<file path="config.mk">
export PLATFORM = ihp-sg13g2
export DESIGN_NAME = int_status_readout
export DESIGN_NICKNAME = d
export VERILOG_FILES = /design/src/rtl/int_status_readout.sv
export SDC_FILE = /design/constraint.sdc
export NUM_CORES = 1
export LEC_CHECK = 0
export ABC_AREA = 1
export BUFFER_PORTS_ARGS = -buffer_cell sg13g2_buf_4
export CAP_MARGIN = 15
export CORE_UTILIZATION = 50
export CTS_BUF_LIST = sg13g2_buf_4 sg13g2_buf_8
export CTS_CLUSTER_SIZE = 8
export DETAILED_ROUTE_END_ITERATION = 8
export GPL_TIMING_DRIVEN = 0
export MAX_ROUTING_LAYER = Metal4
export PLACE_DENSITY = 0.83
export SYNTH_ARGS = -nofsm -noshare
export SYNTH_HDL_FRONTEND = slang
export SYNTH_SLANG_ARGS = --single-unit
export TNS_END_PERCENT = 20
</file>
<file path="constraint.sdc">
create_clock -name SIM_CLK -period 0.95 [get_ports SIM_CLK]
set_input_delay 0.0475 -clock SIM_CLK [delete_from_list [all_inputs] [get_ports SIM_CLK]]
set_output_delay 0.0475 -clock SIM_CLK [all_outputs]
set_load 0.01 [all_outputs]
</file>
<file path="src/rtl/int_status_readout.sv">
// Interrupt status readout: edge-latched pending register with inhibit mask,
// masked clear, and an MSB-first serial snapshot of the pending word.
module int_status_readout #(
    parameter int NINT  = 12,
    parameter int WIDTH = 26
) (
    input  logic            SIM_CLK,
    input  logic            SIM_RST,
    input  logic            BIT_STB,
    input  logic            RD_REQ,
    input  logic            CLR_STB,
    input  logic [NINT-1:0] CLR_MASK,
    input  logic [NINT-1:0] INT_SRC,
    input  logic [NINT-1:0] INH,
    output logic [NINT-1:0] PEND,
    output logic            INT_OUT,
    output logic            SER_DOUT,
    output logic            SER_VALID,
    output logic            BUSY,
    output logic            DONE
);

    localparam int CW = $clog2(WIDTH + 1);

    localparam logic [1:0] IDLE    = 2'd0;
    localparam logic [1:0] ARM     = 2'd1;
    localparam logic [1:0] SHIFT   = 2'd2;
    localparam logic [1:0] DONE_ST = 2'd3;

    logic [1:0]       state_reg;
    logic [NINT-1:0]  hist_reg;
    logic [NINT-1:0]  pend_reg;
    logic [NINT-1:0]  pend_next;
    logic [NINT-1:0]  rise;
    logic             int_out_reg;
    logic [WIDTH-1:0] shift_reg;
    logic [WIDTH-1:0] shift_next;
    logic [WIDTH-1:0] snap_word;
    logic [CW-1:0]    cnt_reg;
    logic             ser_dout_reg;
    logic             ser_valid_reg;
    logic             busy_reg;
    logic             done_reg;

    // Set dominates clear: an edge arriving with its clear still latches.
    generate
        for (genvar gi = 0; gi < NINT; gi++) begin : g_pend
            assign rise[gi]      = INT_SRC[gi] & ~hist_reg[gi];
            assign pend_next[gi] = (pend_reg[gi] & ~(CLR_STB & CLR_MASK[gi]))
                                 | (rise[gi] & ~INH[gi]);
        end
    endgenerate

    always_comb begin
        snap_word                  = '0;
        snap_word[WIDTH-1 -: NINT] = pend_reg;
        shift_next                 = shift_reg << 1;
    end

    always_ff @(posedge SIM_CLK) begin
        if (SIM_RST) begin
            state_reg     <= IDLE;
            hist_reg      <= INT_SRC;
            pend_reg      <= '0;
            int_out_reg   <= 1'b0;
            shift_reg     <= '0;
            cnt_reg       <= '0;
            ser_dout_reg  <= 1'b0;
            ser_valid_reg <= 1'b0;
            busy_reg      <= 1'b0;
            done_reg      <= 1'b0;
        end else begin
            hist_reg    <= INT_SRC;
            pend_reg    <= pend_next;
            int_out_reg <= |pend_reg;
            done_reg    <= 1'b0;
            case (state_reg)
                IDLE: begin
                    if (RD_REQ) begin
                        shift_reg <= snap_word;
                        cnt_reg   <= '0;
                        busy_reg  <= 1'b1;
                        state_reg <= ARM;
                    end
                end
                ARM: begin
                    if (BIT_STB) begin
                        ser_dout_reg  <= shift_reg[WIDTH-1];
                        ser_valid_reg <= 1'b1;
                        cnt_reg       <= CW'(1);
                        state_reg     <= SHIFT;
                    end
                end
                SHIFT: begin
                    // cnt_reg holds the number of bits already presented.
                    if (BIT_STB) begin
                        if (cnt_reg == CW'(WIDTH)) begin
                            ser_dout_reg  <= 1'b0;
                            ser_valid_reg <= 1'b0;
                            busy_reg      <= 1'b0;
                            done_reg      <= 1'b1;
                            state_reg     <= DONE_ST;
                        end else begin
                            shift_reg    <= shift_next;
                            ser_dout_reg <= shift_next[WIDTH-1];
                            cnt_reg      <= cnt_reg + CW'(1);
                        end
                    end
                end
                DONE_ST: begin
                    state_reg <= IDLE;
                end
                default: begin
                    state_reg <= IDLE;
                end
            endcase
        end
    end

    assign PEND      = pend_reg;
    assign INT_OUT   = int_out_reg;
    assign SER_DOUT  = ser_dout_reg;
    assign SER_VALID = ser_valid_reg;
    assign BUSY      = busy_reg;
    assign DONE      = done_reg;

endmodule
</file>
==> impl_metrics.env, run 1 <==
export IMPL_cp_end_kind="flip-flop"
export IMPL_tritoncts="built"
export IMPL_min_delay_start="INH[7]"
export IMPL_postSynthAreaPerCell_sq_um=16.38
export IMPL_status="complete, but fails checks"
export IMPL_port_buffers=56
export IMPL_layout_drive_gt1_share_pct=26.94
export IMPL_metal4WireLength_um=637
export IMPL_final_setup_worst_slack_ns=-0.1529
export IMPL_crit_fanout=6
export IMPL_period_share_pct=116.1
export IMPL_violations="setup timing"
export IMPL_antenna_cells=0
export IMPL_r2r_end="cnt_reg[0]"
export IMPL_ys_warnings_count=1
export IMPL_cp_required_ns=1.05
export IMPL_setup_viol_count_final=23
export IMPL_rsz0062_at_grt="yes"
export IMPL_fin_worst_skew_ns=0.003761
export IMPL_timing_critical_path_arrival_ns=1.20
export IMPL_p_leak_uw=0.1564
export IMPL_cts_buffers=9
export IMPL_num_vias=2151
export IMPL_tap_cells=0
export IMPL_wl_metal3_um=3450
export IMPL_synth_seq_area_share_pct=58.12
export IMPL_regToRegSetupSlack_ns=-0.15
export IMPL_max_freq_ghz=0.9067
export IMPL_grt_pass1_vias=2278
export IMPL_clockBufferDepth=2
export IMPL_drtAntennaViolNets=0
export IMPL_dr_pass1_iters=4
export IMPL_critical_path_max_stage_delay_ns=0.21
export IMPL_powerDensity_mw_per_mm2=712.0
export IMPL_report_final_slew_viol_count=0
export IMPL_whs_endpoint="PEND[7]"
export IMPL_maxCapViolations=0
export IMPL_h_tree_depth=3
export IMPL_fp_coreArea_sq_mm=0.007762
export IMPL_hold_viol=0
export IMPL_drcViolationCount=0
export IMPL_synth_cells=247
export IMPL_area_delta_synth_final_pct=50.85
export IMPL_drt_metal2_wl_um=5097
export IMPL_clkSlewWorstSetupHoldPaths_ns=0.05
export IMPL_fp_dieW_um=125.0
export IMPL_fin_nets=448
export IMPL_drv_fanout=0
export IMPL_ios=58
export IMPL_grt_pass1_wl_um=14520
export IMPL_dieHeight_um=125.0
export IMPL_hp_class="input port to flip-flop"
export IMPL_worst_pin_slew_ns=0.2031
export IMPL_rr_worst_depth=11
export IMPL_worstSetupStartpointType="flip-flop"
export IMPL_drt_wl_total_um=9185
export IMPL_grt_remaining_overflow=0
export IMPL_syn_cell_area_sq_mm=0.004046
export IMPL_gr_usage_all_layers_pct=11.79
export IMPL_fin_total_pwr_uw=4346
export IMPL_synth_ff_type="dfrbpq_1"
export IMPL_hold_depth=4
export IMPL_worst_r2r_startpoint="state_reg[1]"
export IMPL_hold_ws_ns=0.03230
export IMPL_slew_headroom_pct=91.90
export IMPL_cts_root_buf="buf_4"
export IMPL_routed_via_density=5.221
export IMPL_drt_iter0_drc=139
export IMPL_post_place_ws_ns=-0.5193
export IMPL_worstSetupPathType="flip-flop to flip-flop"
export IMPL_crit_chain="inv_4 > nor2_2 > buf_8 > nand2_2 > nand2_2 > nand2_2 > buf_8 > buf_8 > nand2_2 > nand2b_1 > a21oi_1"
export IMPL_dieArea_sq_mm=0.01561
export IMPL_hpwlAfterDp_um=6414
export IMPL_initial_core_util_pct=52.13
export IMPL_synth_cell_types=21
export IMPL_top_layer="Metal4"
export IMPL_wire_per_inst_um=22.29
export IMPL_clock_latency_ns=0.23
export IMPL_slowest_stage="dfrbpq_2"
export IMPL_cpMostUsedCell="nand2_2"
export IMPL_ir_worst_vdd_mv=5.299
export IMPL_min_period_ns=1.103
export IMPL_grt_max_degree=9
export IMPL_rows=23
export IMPL_gp_congestion=0.6375
export IMPL_clock_sinks=48
export IMPL_antenna_found_initial=0
export IMPL_ys_ff_latch=48
logic make-up (layout without fill, tap and decap cells):
family | count (synthesis) | after routing | share of synthesized area [%]
flops | 48 | 48 | 58.12
simple gates | 96 | 96 | 20.22
other cells | 1 | 48 | 0.1794
compound gates | 61 | 61 | 14.71
buf+inv | 41 | 159 | 6.771
how the worst max path moves through the flow:
stage                 startpoint       endpoint  depth (start not counted)
floorplan           state_reg[1]     cnt_reg[0]                          7
global placement    state_reg[1]     cnt_reg[4]                          8
detailed placement  state_reg[1]  shift_reg[24]                         12
CTS                 state_reg[1]     cnt_reg[0]                         11
global route        state_reg[1]     cnt_reg[0]                         11
finish              state_reg[1]     cnt_reg[0]                         11
what timing repair did:
action | 4_1_cts | 5_1_grt
endpoints found under the setup margin | 22 | 23
pin swaps | 7 | 7
hold endpoints to repair | 21 | 0
gates resized for setup | 37 | 17
setup buffers | 21 | 6
hold buffers | 13 | 0
through the flow:
| step | instances | TNS (ns) | instance area, sq um | utilization [%] |
|---|---|---|---|---|
| after floorplan | 294 | -0.1112 | 4389 | - |
| after global placement | 350 | -3.491 | 5202 | 67.02 |
| after detailed placement | 360 | -8.777 | 5274 | 67.95 |
| after CTS | 408 | -1.726 | 6007 | 77.40 |
| after global routing | 412 | -4.442 | 6104 | 78.63 |
| final | 412 | -2.613 | 6104 | 78.63 |
report_power, final:
| group | internal (uW) | switching [uW] |
|---|---|---|
| logic | 368 | 295 |
| registers | 2820 | 33.3 |
| clock network | 371 | 457 |
layer usage:
layer   vias to the layer above  track usage, %
Metal5                        -               -
Metal4                        0          0.3972
Metal3                      105           11.59
Metal2                      920           23.46
Metal1                     1126               -
critical path, delay by kind of cell, from the launching register on:
family / cells / cell delay, ns
flip-flops: 1 / 0.21
buffers and inverters: 4 / 0.30
AND/OR/NAND/NOR: 6 / 0.39
AO/OA/AOI/OAI: 1 / 0.07
cells in the mapped netlist, types with 2 or more instances:
cell | number | share of area, %
a21o_1 | 11 | 3.5
a21oi_1 | 46 | 10
buf_1 | 7 | 1.3
buf_8 | 2 | 1.2
dfrbpq_1 | 48 | 58
inv_1 | 31 | 4.2
nand2_1 | 20 | 3.6
nand2_2 | 4 | 1.1
nand2b_1 | 2 | 0.45
nand3_1 | 8 | 1.8
nand3b_1 | 11 | 3.5
nand4_1 | 2 | 0.54
nor2_1 | 39 | 7.0
nor2b_1 | 3 | 0.67
nor3_1 | 5 | 1.1
o21ai_1 | 3 | 0.67
cell usage in the layout, fill, tap and decap left out, types with 4 or more instances in the layout:
cell / count
a21o_1: 11
a21oi_1: 40
a21oi_2: 6
buf_1: 28
buf_2: 4
buf_4: 65
buf_8: 8
dfrbpq_1: 42
dfrbpq_2: 6
dlygate4sd3_1: 13
inv_1: 36
nand2_1: 17
nand2_2: 7
nand3_1: 8
nand3b_1: 11
nor2_1: 33
nor2_2: 7
tiehi: 48
final cells by class:
class / instances / area [sq um]
Sequential cell: 48 / 2362
Fill cell: 305 / 1658
Multi-Input combinational cell: 157 / 1497
Timing Repair Buffer: 102 / 1444
Tie cell: 48 / 348.4
Inverter: 32 / 183.3
Clock buffer: 9 / 130.6
Buffer: 9 / 99.79
Clock inverter: 7 / 38.10
No activity file was read; power rests on OpenSTA's default activity.
==> run 2, diff against run 1 <==
--- a/config.mk
+++ b/config.mk
@@ -7,4 +7,5 @@
 export LEC_CHECK = 0
 export ABC_AREA = 1
+export ABC_CLOCK_PERIOD_IN_PS = 950
 export BUFFER_PORTS_ARGS = -buffer_cell sg13g2_buf_4
 export CAP_MARGIN = 15
==> constraint.sdc (replaced) <==
create_clock -name SIM_CLK -period 0.95 [get_ports SIM_CLK]
set_input_delay 0.19 -clock SIM_CLK [delete_from_list [all_inputs] [get_ports SIM_CLK]]
set_output_delay 0.19 -clock SIM_CLK [all_outputs]
set_load 0.01 [all_outputs]
==> impl_metrics.env, run 2 (synthesis results as in run 1) <==
export IMPL_grt_remaining_overflow=0
export IMPL_dieHeight_um=125.0
export IMPL_antenna_found_initial=0
export IMPL_clockBufferDepth=2
export IMPL_setup_tns_ns=-2.444
export IMPL_multiInputGateArea_sq_mm=0.001497
export IMPL_rsz0062_at_grt="yes"
export IMPL_routed_via_density=5.236
export IMPL_clkSlewWorstSetupHoldPaths_ns=0.05
export IMPL_dieArea_sq_mm=0.01561
export IMPL_clock_sinks=48
export IMPL_cts_buffers=9
export IMPL_gp_congestion=0.6375
export IMPL_nFillCells=337
export IMPL_max_freq_ghz=0.9065
export IMPL_cpMostUsedCell="nand2_2"
export IMPL_critical_path_max_stage_delay_ns=0.21
export IMPL_regArea_sq_mm=0.002362
export IMPL_cts_root_buf="buf_4"
export IMPL_fp_coreArea_sq_mm=0.007762
export IMPL_period_share_pct=116.1
export IMPL_cp_required_ns=1.05
export IMPL_final_cell_mix="buf_4, tiehi, dfrbpq_1"
export IMPL_critPathTopFamily="simple AND/OR/NAND/NOR gates"
export IMPL_initial_core_util_pct=52.13
export IMPL_drtAntennaViolNets=0
export IMPL_rows=23
export IMPL_drv_fanout=0
export IMPL_hold_viol=0
export IMPL_switching_share_pct=18.07
export IMPL_h_tree_depth=3
export IMPL_hpwlAfterDp_um=6414
export IMPL_timing_critical_path_arrival_ns=1.20
export IMPL_report_final_slew_viol_count=0
export IMPL_final_setup_worst_slack_ns=-0.1532
export IMPL_grt_max_degree=9
export IMPL_layout_commonest_cell="buf_4"
export IMPL_wire_per_inst_um=22.13
export IMPL_ios=58
export IMPL_cp_end_kind="flip-flop"
export IMPL_tritoncts="built"
export IMPL_violations="setup timing"
export IMPL_setup_viol_count_final=23
export IMPL_hp_class="input port to flip-flop"
export IMPL_seqPwrFrac_pct=66.1
export IMPL_area_delta_synth_final_pct=45.92
export IMPL_grt_pass1_wl_um=13850
export IMPL_drcViolationCount=0
export IMPL_p_int_uw=3540
export IMPL_port_buffers=56
export IMPL_maxCapViolations=0
export IMPL_dr_pass1_iters=4
export IMPL_worst_r2r_startpoint="state_reg[1]"
export IMPL_crit_fanout=6
export IMPL_num_vias=2084
export IMPL_worstSetupStartpointType="flip-flop"
export IMPL_wl_metal3_um=3371
export IMPL_slowest_stage="dfrbpq_2"
export IMPL_worstSetupPathType="flip-flop to flip-flop"
export IMPL_status="complete, but fails checks"
export IMPL_p_leak_uw=0.1608
export IMPL_combPwrFrac_pct=14.7
export IMPL_tap_cells=0
export IMPL_gr_usage_all_layers_pct=11.25
export IMPL_drt_metal2_wl_um=4731
export IMPL_powerDensity_mw_per_mm2=731.9
export IMPL_fin_nets=434
export IMPL_dp_cells=360
export IMPL_post_place_ws_ns=-0.5193
export IMPL_crit_chain="inv_4 > nor2_2 > buf_8 > nand2_2 > nand2_2 > nand2_2 > buf_8 > buf_8 > nand2_2 > nand2b_1 > a21oi_1"
export IMPL_ir_worst_vdd_mv=8.176
export IMPL_antenna_cells=0
export IMPL_setup_worst_path_start="state_reg[1]"
export IMPL_hold_ws_ns=0.04377
export IMPL_instances_no_fill=398
export IMPL_metal4WireLength_um=706
export IMPL_critical_path_buf_inv_count=4
export IMPL_drt_wl_total_um=8809
export IMPL_drt_iter0_drc=148
export IMPL_p_switching_uw=780.8
export IMPL_min_delay_start="INT_SRC[6]"
export IMPL_min_period_ns=1.103
export IMPL_clock_latency_ns=0.23
export IMPL_layout_drive_gt1_share_pct=27.64
export IMPL_fp_dieW_um=125.0
export IMPL_fin_worst_skew_ns=0.003870
export IMPL_grt_pass1_vias=2189
export IMPL_worst_pin_slew_ns=0.2124
export IMPL_slew_headroom_pct=91.53
export IMPL_p_clk_share_pct=19.2
## run 2: changes by cell type in the layout (fill, tap and decap cells not counted)
| cell | delta |
|---|---|
| dlygate4sd3_1 | -13 |
| buf_16 | +1 |
| buf_2 | -1 |
| buf_8 | -1 |
## run 2: layer usage
metal	GRT usage [%]	vias to the layer above	part of all wire [%]
Metal5	-	-	0
Metal3	11.16	97	38
Metal1	-	1105	-
Metal4	0.2750	0	8.0
Metal2	22.36	882	54
## run 2: worst paths after layout
kind                   endpoint  slack (ns)  cells past startpoint
hold reg to reg   shift_reg[14]        0.31                      2
setup / recovery     cnt_reg[0]       -0.15                     11
setup reg to reg     cnt_reg[0]       -0.15                     11
hold / removal      hist_reg[6]        0.04                      1
## run 2: final cells by class
class                           count  area share [%]
Buffer                              9           2.059
Clock buffer                        9           2.213
Clock inverter                      7          0.6454
Inverter                           32           3.104
Multi-Input combinational cell    157           25.35
Sequential cell                    48           40.01
Tie cell                           48           5.900
Timing Repair Buffer               88           20.71
## run 2: worst reg2reg max path: cells and delay by family (launching register included)
kind / cells / stage delay [ns]
buffers and inverters: 4 / 0.30
AND/OR/NAND/NOR: 6 / 0.39
AO/OA/AOI/OAI: 1 / 0.07
flip-flops: 1 / 0.21
## run 2: what timing repair did
action | 4_1_cts | 5_1_grt
resized for setup | 37 | 17
pin swaps | 7 | 8
endpoints found under the setup margin | 22 | 23
hold buffers | 0 | 0
setup buffers | 21 | 5
## run 2: power by group through the flow
| stage | Combinational, uW | Sequential [uW] | Clock [uW] |
|---|---|---|---|
| after floorplan | 225 | 2890 | 0 |
| final | 636 | 2850 | 831 |
| after CTS | 580 | 2850 | 849 |
| after global placement | 423 | 2880 | 0 |
| after detailed placement | 453 | 2890 | 0 |
| after global routing | 688 | 2860 | 923 |
## run 2: stage by stage
step	area [sq um]	total power (uW)	util, %
5_1_grt	5904	4469	76.06
4_1_cts	5795	4281	74.66
6_report	5904	4321	76.06
3_5_place_dp	5274	3339	67.95
3_3_place_gp	5202	3305	67.02
2_1_floorplan	4389	3111	-
==> run 3, diff against run 2 <==
SKIP_CTS_REPAIR_TIMING = 1   (was default)
SLEW_MARGIN = 20   (was default)
==> impl_metrics.env, run 3 (synthesis results as in run 1) <==
export IMPL_p_clk_share_pct=19.2
export IMPL_grt_use_metal3_pct=10.47
export IMPL_wire_per_inst_um=21.05
export IMPL_p_switching_uw=752.3
export IMPL_fin_worst_skew_ns=0.002195
export IMPL_p_int_uw=3505
export IMPL_fin_nets=425
export IMPL_worst_pin_slew_ns=0.2165
export IMPL_maxCapViolations=0
export IMPL_area_delta_synth_final_pct=42.33
export IMPL_num_vias=1967
export IMPL_cp_end_kind="flip-flop"
export IMPL_slew_headroom_pct=91.36
export IMPL_combPwrFrac_pct=13.8
export IMPL_hold_viol=0
export IMPL_drt_metal2_wl_um=4724
export IMPL_antenna_cells=0
export IMPL_port_buffers=56
export IMPL_drv_fanout=0
export IMPL_cp_required_ns=1.05
export IMPL_drt_iter0_drc=132
export IMPL_tap_cells=0
export IMPL_h_tree_depth=3
export IMPL_final_setup_worst_slack_ns=-0.1413
export IMPL_ir_worst_vdd_mv=8.183
export IMPL_gr_usage_all_layers_pct=10.39
export IMPL_dr_pass1_iters=4
export IMPL_grt_use_metal2_pct=20.56
export IMPL_grt_max_degree=9
export IMPL_metal4WireLength_um=177
export IMPL_clockBufferDepth=2
export IMPL_max_freq_ghz=0.9164
export IMPL_cts_buffers=9
export IMPL_setup_viol_count_final=22
export IMPL_drt_wl_total_um=8190
export IMPL_hpwlAfterDp_um=6414
export IMPL_dieHeight_um=125.0
export IMPL_report_final_slew_viol_count=0
export IMPL_worstSetupPathType="flip-flop to flip-flop"
export IMPL_fp_dieW_um=125.0
export IMPL_top_usage_layer="Metal2"
export IMPL_period_share_pct=114.9
export IMPL_final_core_util_pct=74.19
export IMPL_post_dp_cell_area_sq_mm=0.005274
export IMPL_cts_root_buf="buf_4"
export IMPL_dieArea_sq_mm=0.01561
export IMPL_clkSlewWorstSetupHoldPaths_ns=0.05
export IMPL_final_cell_mix="buf_4, tiehi, dfrbpq_1"
export IMPL_tritoncts="built"
export IMPL_seqPwrFrac_pct=67.0
export IMPL_worstSetupStartpointType="flip-flop"
export IMPL_switching_share_pct=17.67
export IMPL_regToRegSetupSlack_ns=-0.14
export IMPL_fp_coreArea_sq_mm=0.007762
export IMPL_routed_via_density=5.057
export IMPL_grt_remaining_overflow=0
export IMPL_layout_commonest_cell="buf_4"
export IMPL_timing_critical_path_arrival_ns=1.19
export IMPL_initial_core_util_pct=52.13
export IMPL_rows=23
export IMPL_worst_r2r_startpoint="state_reg[1]"
export IMPL_hp_class="input port to flip-flop"
export IMPL_wl_metal3_um=3287
export IMPL_use_metal4_pct=0.09166
export IMPL_clock_sinks=48
export IMPL_antenna_found_initial=0
export IMPL_gp_congestion=0.6375
export IMPL_clock_latency_ns=0.23
export IMPL_crit_fanout=7
export IMPL_layout_drive_gt1_share_pct=25.45
export IMPL_drcViolationCount=0
export IMPL_min_delay_start="INT_SRC[6]"
export IMPL_rsz0062_at_grt="yes"
export IMPL_violations="setup timing"
export IMPL_grt_pass1_wl_um=12800
export IMPL_grt_pass1_vias=2062
export IMPL_setup_worst_path_start="state_reg[1]"
export IMPL_fin_area_sq_mm=0.005759
export IMPL_status="complete, but fails checks"
export IMPL_p_leak_uw=0.1646
export IMPL_ios=58
export IMPL_min_period_ns=1.091
export IMPL_powerDensity_mw_per_mm2=739.2
export IMPL_drtAntennaViolNets=0
==> run 3: changes by cell type in the layout (fill, tap and decap cells not counted), sizes merged <==
cell | before | now
buf | 106 | 97
==> run 3: metal layers <==
metal   part of all wire (%)  vias to the layer above
Metal1                     -                     1085
Metal2                    58                      846
Metal3                    40                       36
Metal4                   2.2                        0
Metal5                     0                        -
==> run 3: power by group through the flow <==
stage	Combinational, uW	Clock [uW]	Sequential (uW)
after floorplan	225	0	2890
after global placement	423	0	2880
after detailed placement	453	0	2890
after CTS	455	849	2850
after global routing	637	925	2860
final	586	819	2850
==> run 3: layout make-up <==
cell class,count,area (sq um)
flip-flops and latches,48,2361
fillers,355,2003
multi-input cells,157,1481
repair buffers,79,1121
tie cells,48,348.4
inverters,32,181.4
clock buffers,9,130.6
plain buffers,9,97.98
clock inverters,7,38.10
==> run 3: per-stage QoR <==
stage | hold slack (ns) | setup WS, ns | power [uW] | TNS (ns) | std cells
finish | 0.04837 | -0.1413 | 4257 | -1.984 | 389
detailed placement | 0.2857 | -0.5193 | 3339 | -8.777 | 360
CTS | 0.03663 | -0.5456 | 4153 | -9.198 | 376
floorplan | 0.2222 | -0.01330 | 3111 | -0.1112 | 294
global placement | 0.2722 | -0.2055 | 3305 | -3.491 | 350
global route | 0.01283 | -0.2365 | 4418 | -3.767 | 389
==> run 3: worst paths after layout <==
| kind | end | cells after the start |
|---|---|---|
| max | cnt_reg[0] | 11 |
| min | hist_reg[6] | 1 |
| max reg2reg | cnt_reg[0] | 11 |
| min reg2reg | cnt_reg[4] | 2 |
==> run 3: critical path, stage by stage (launching register included) <==
cell      delay, ns
dfrbpq_2       0.21
inv_4          0.03
nor2_2         0.07
buf_8          0.09
nand2_2        0.06
nand2_2        0.04
nand2_2        0.07
buf_8          0.09
buf_1          0.07
nand2_2        0.07
nand2b_1       0.08
a21oi_1        0.08
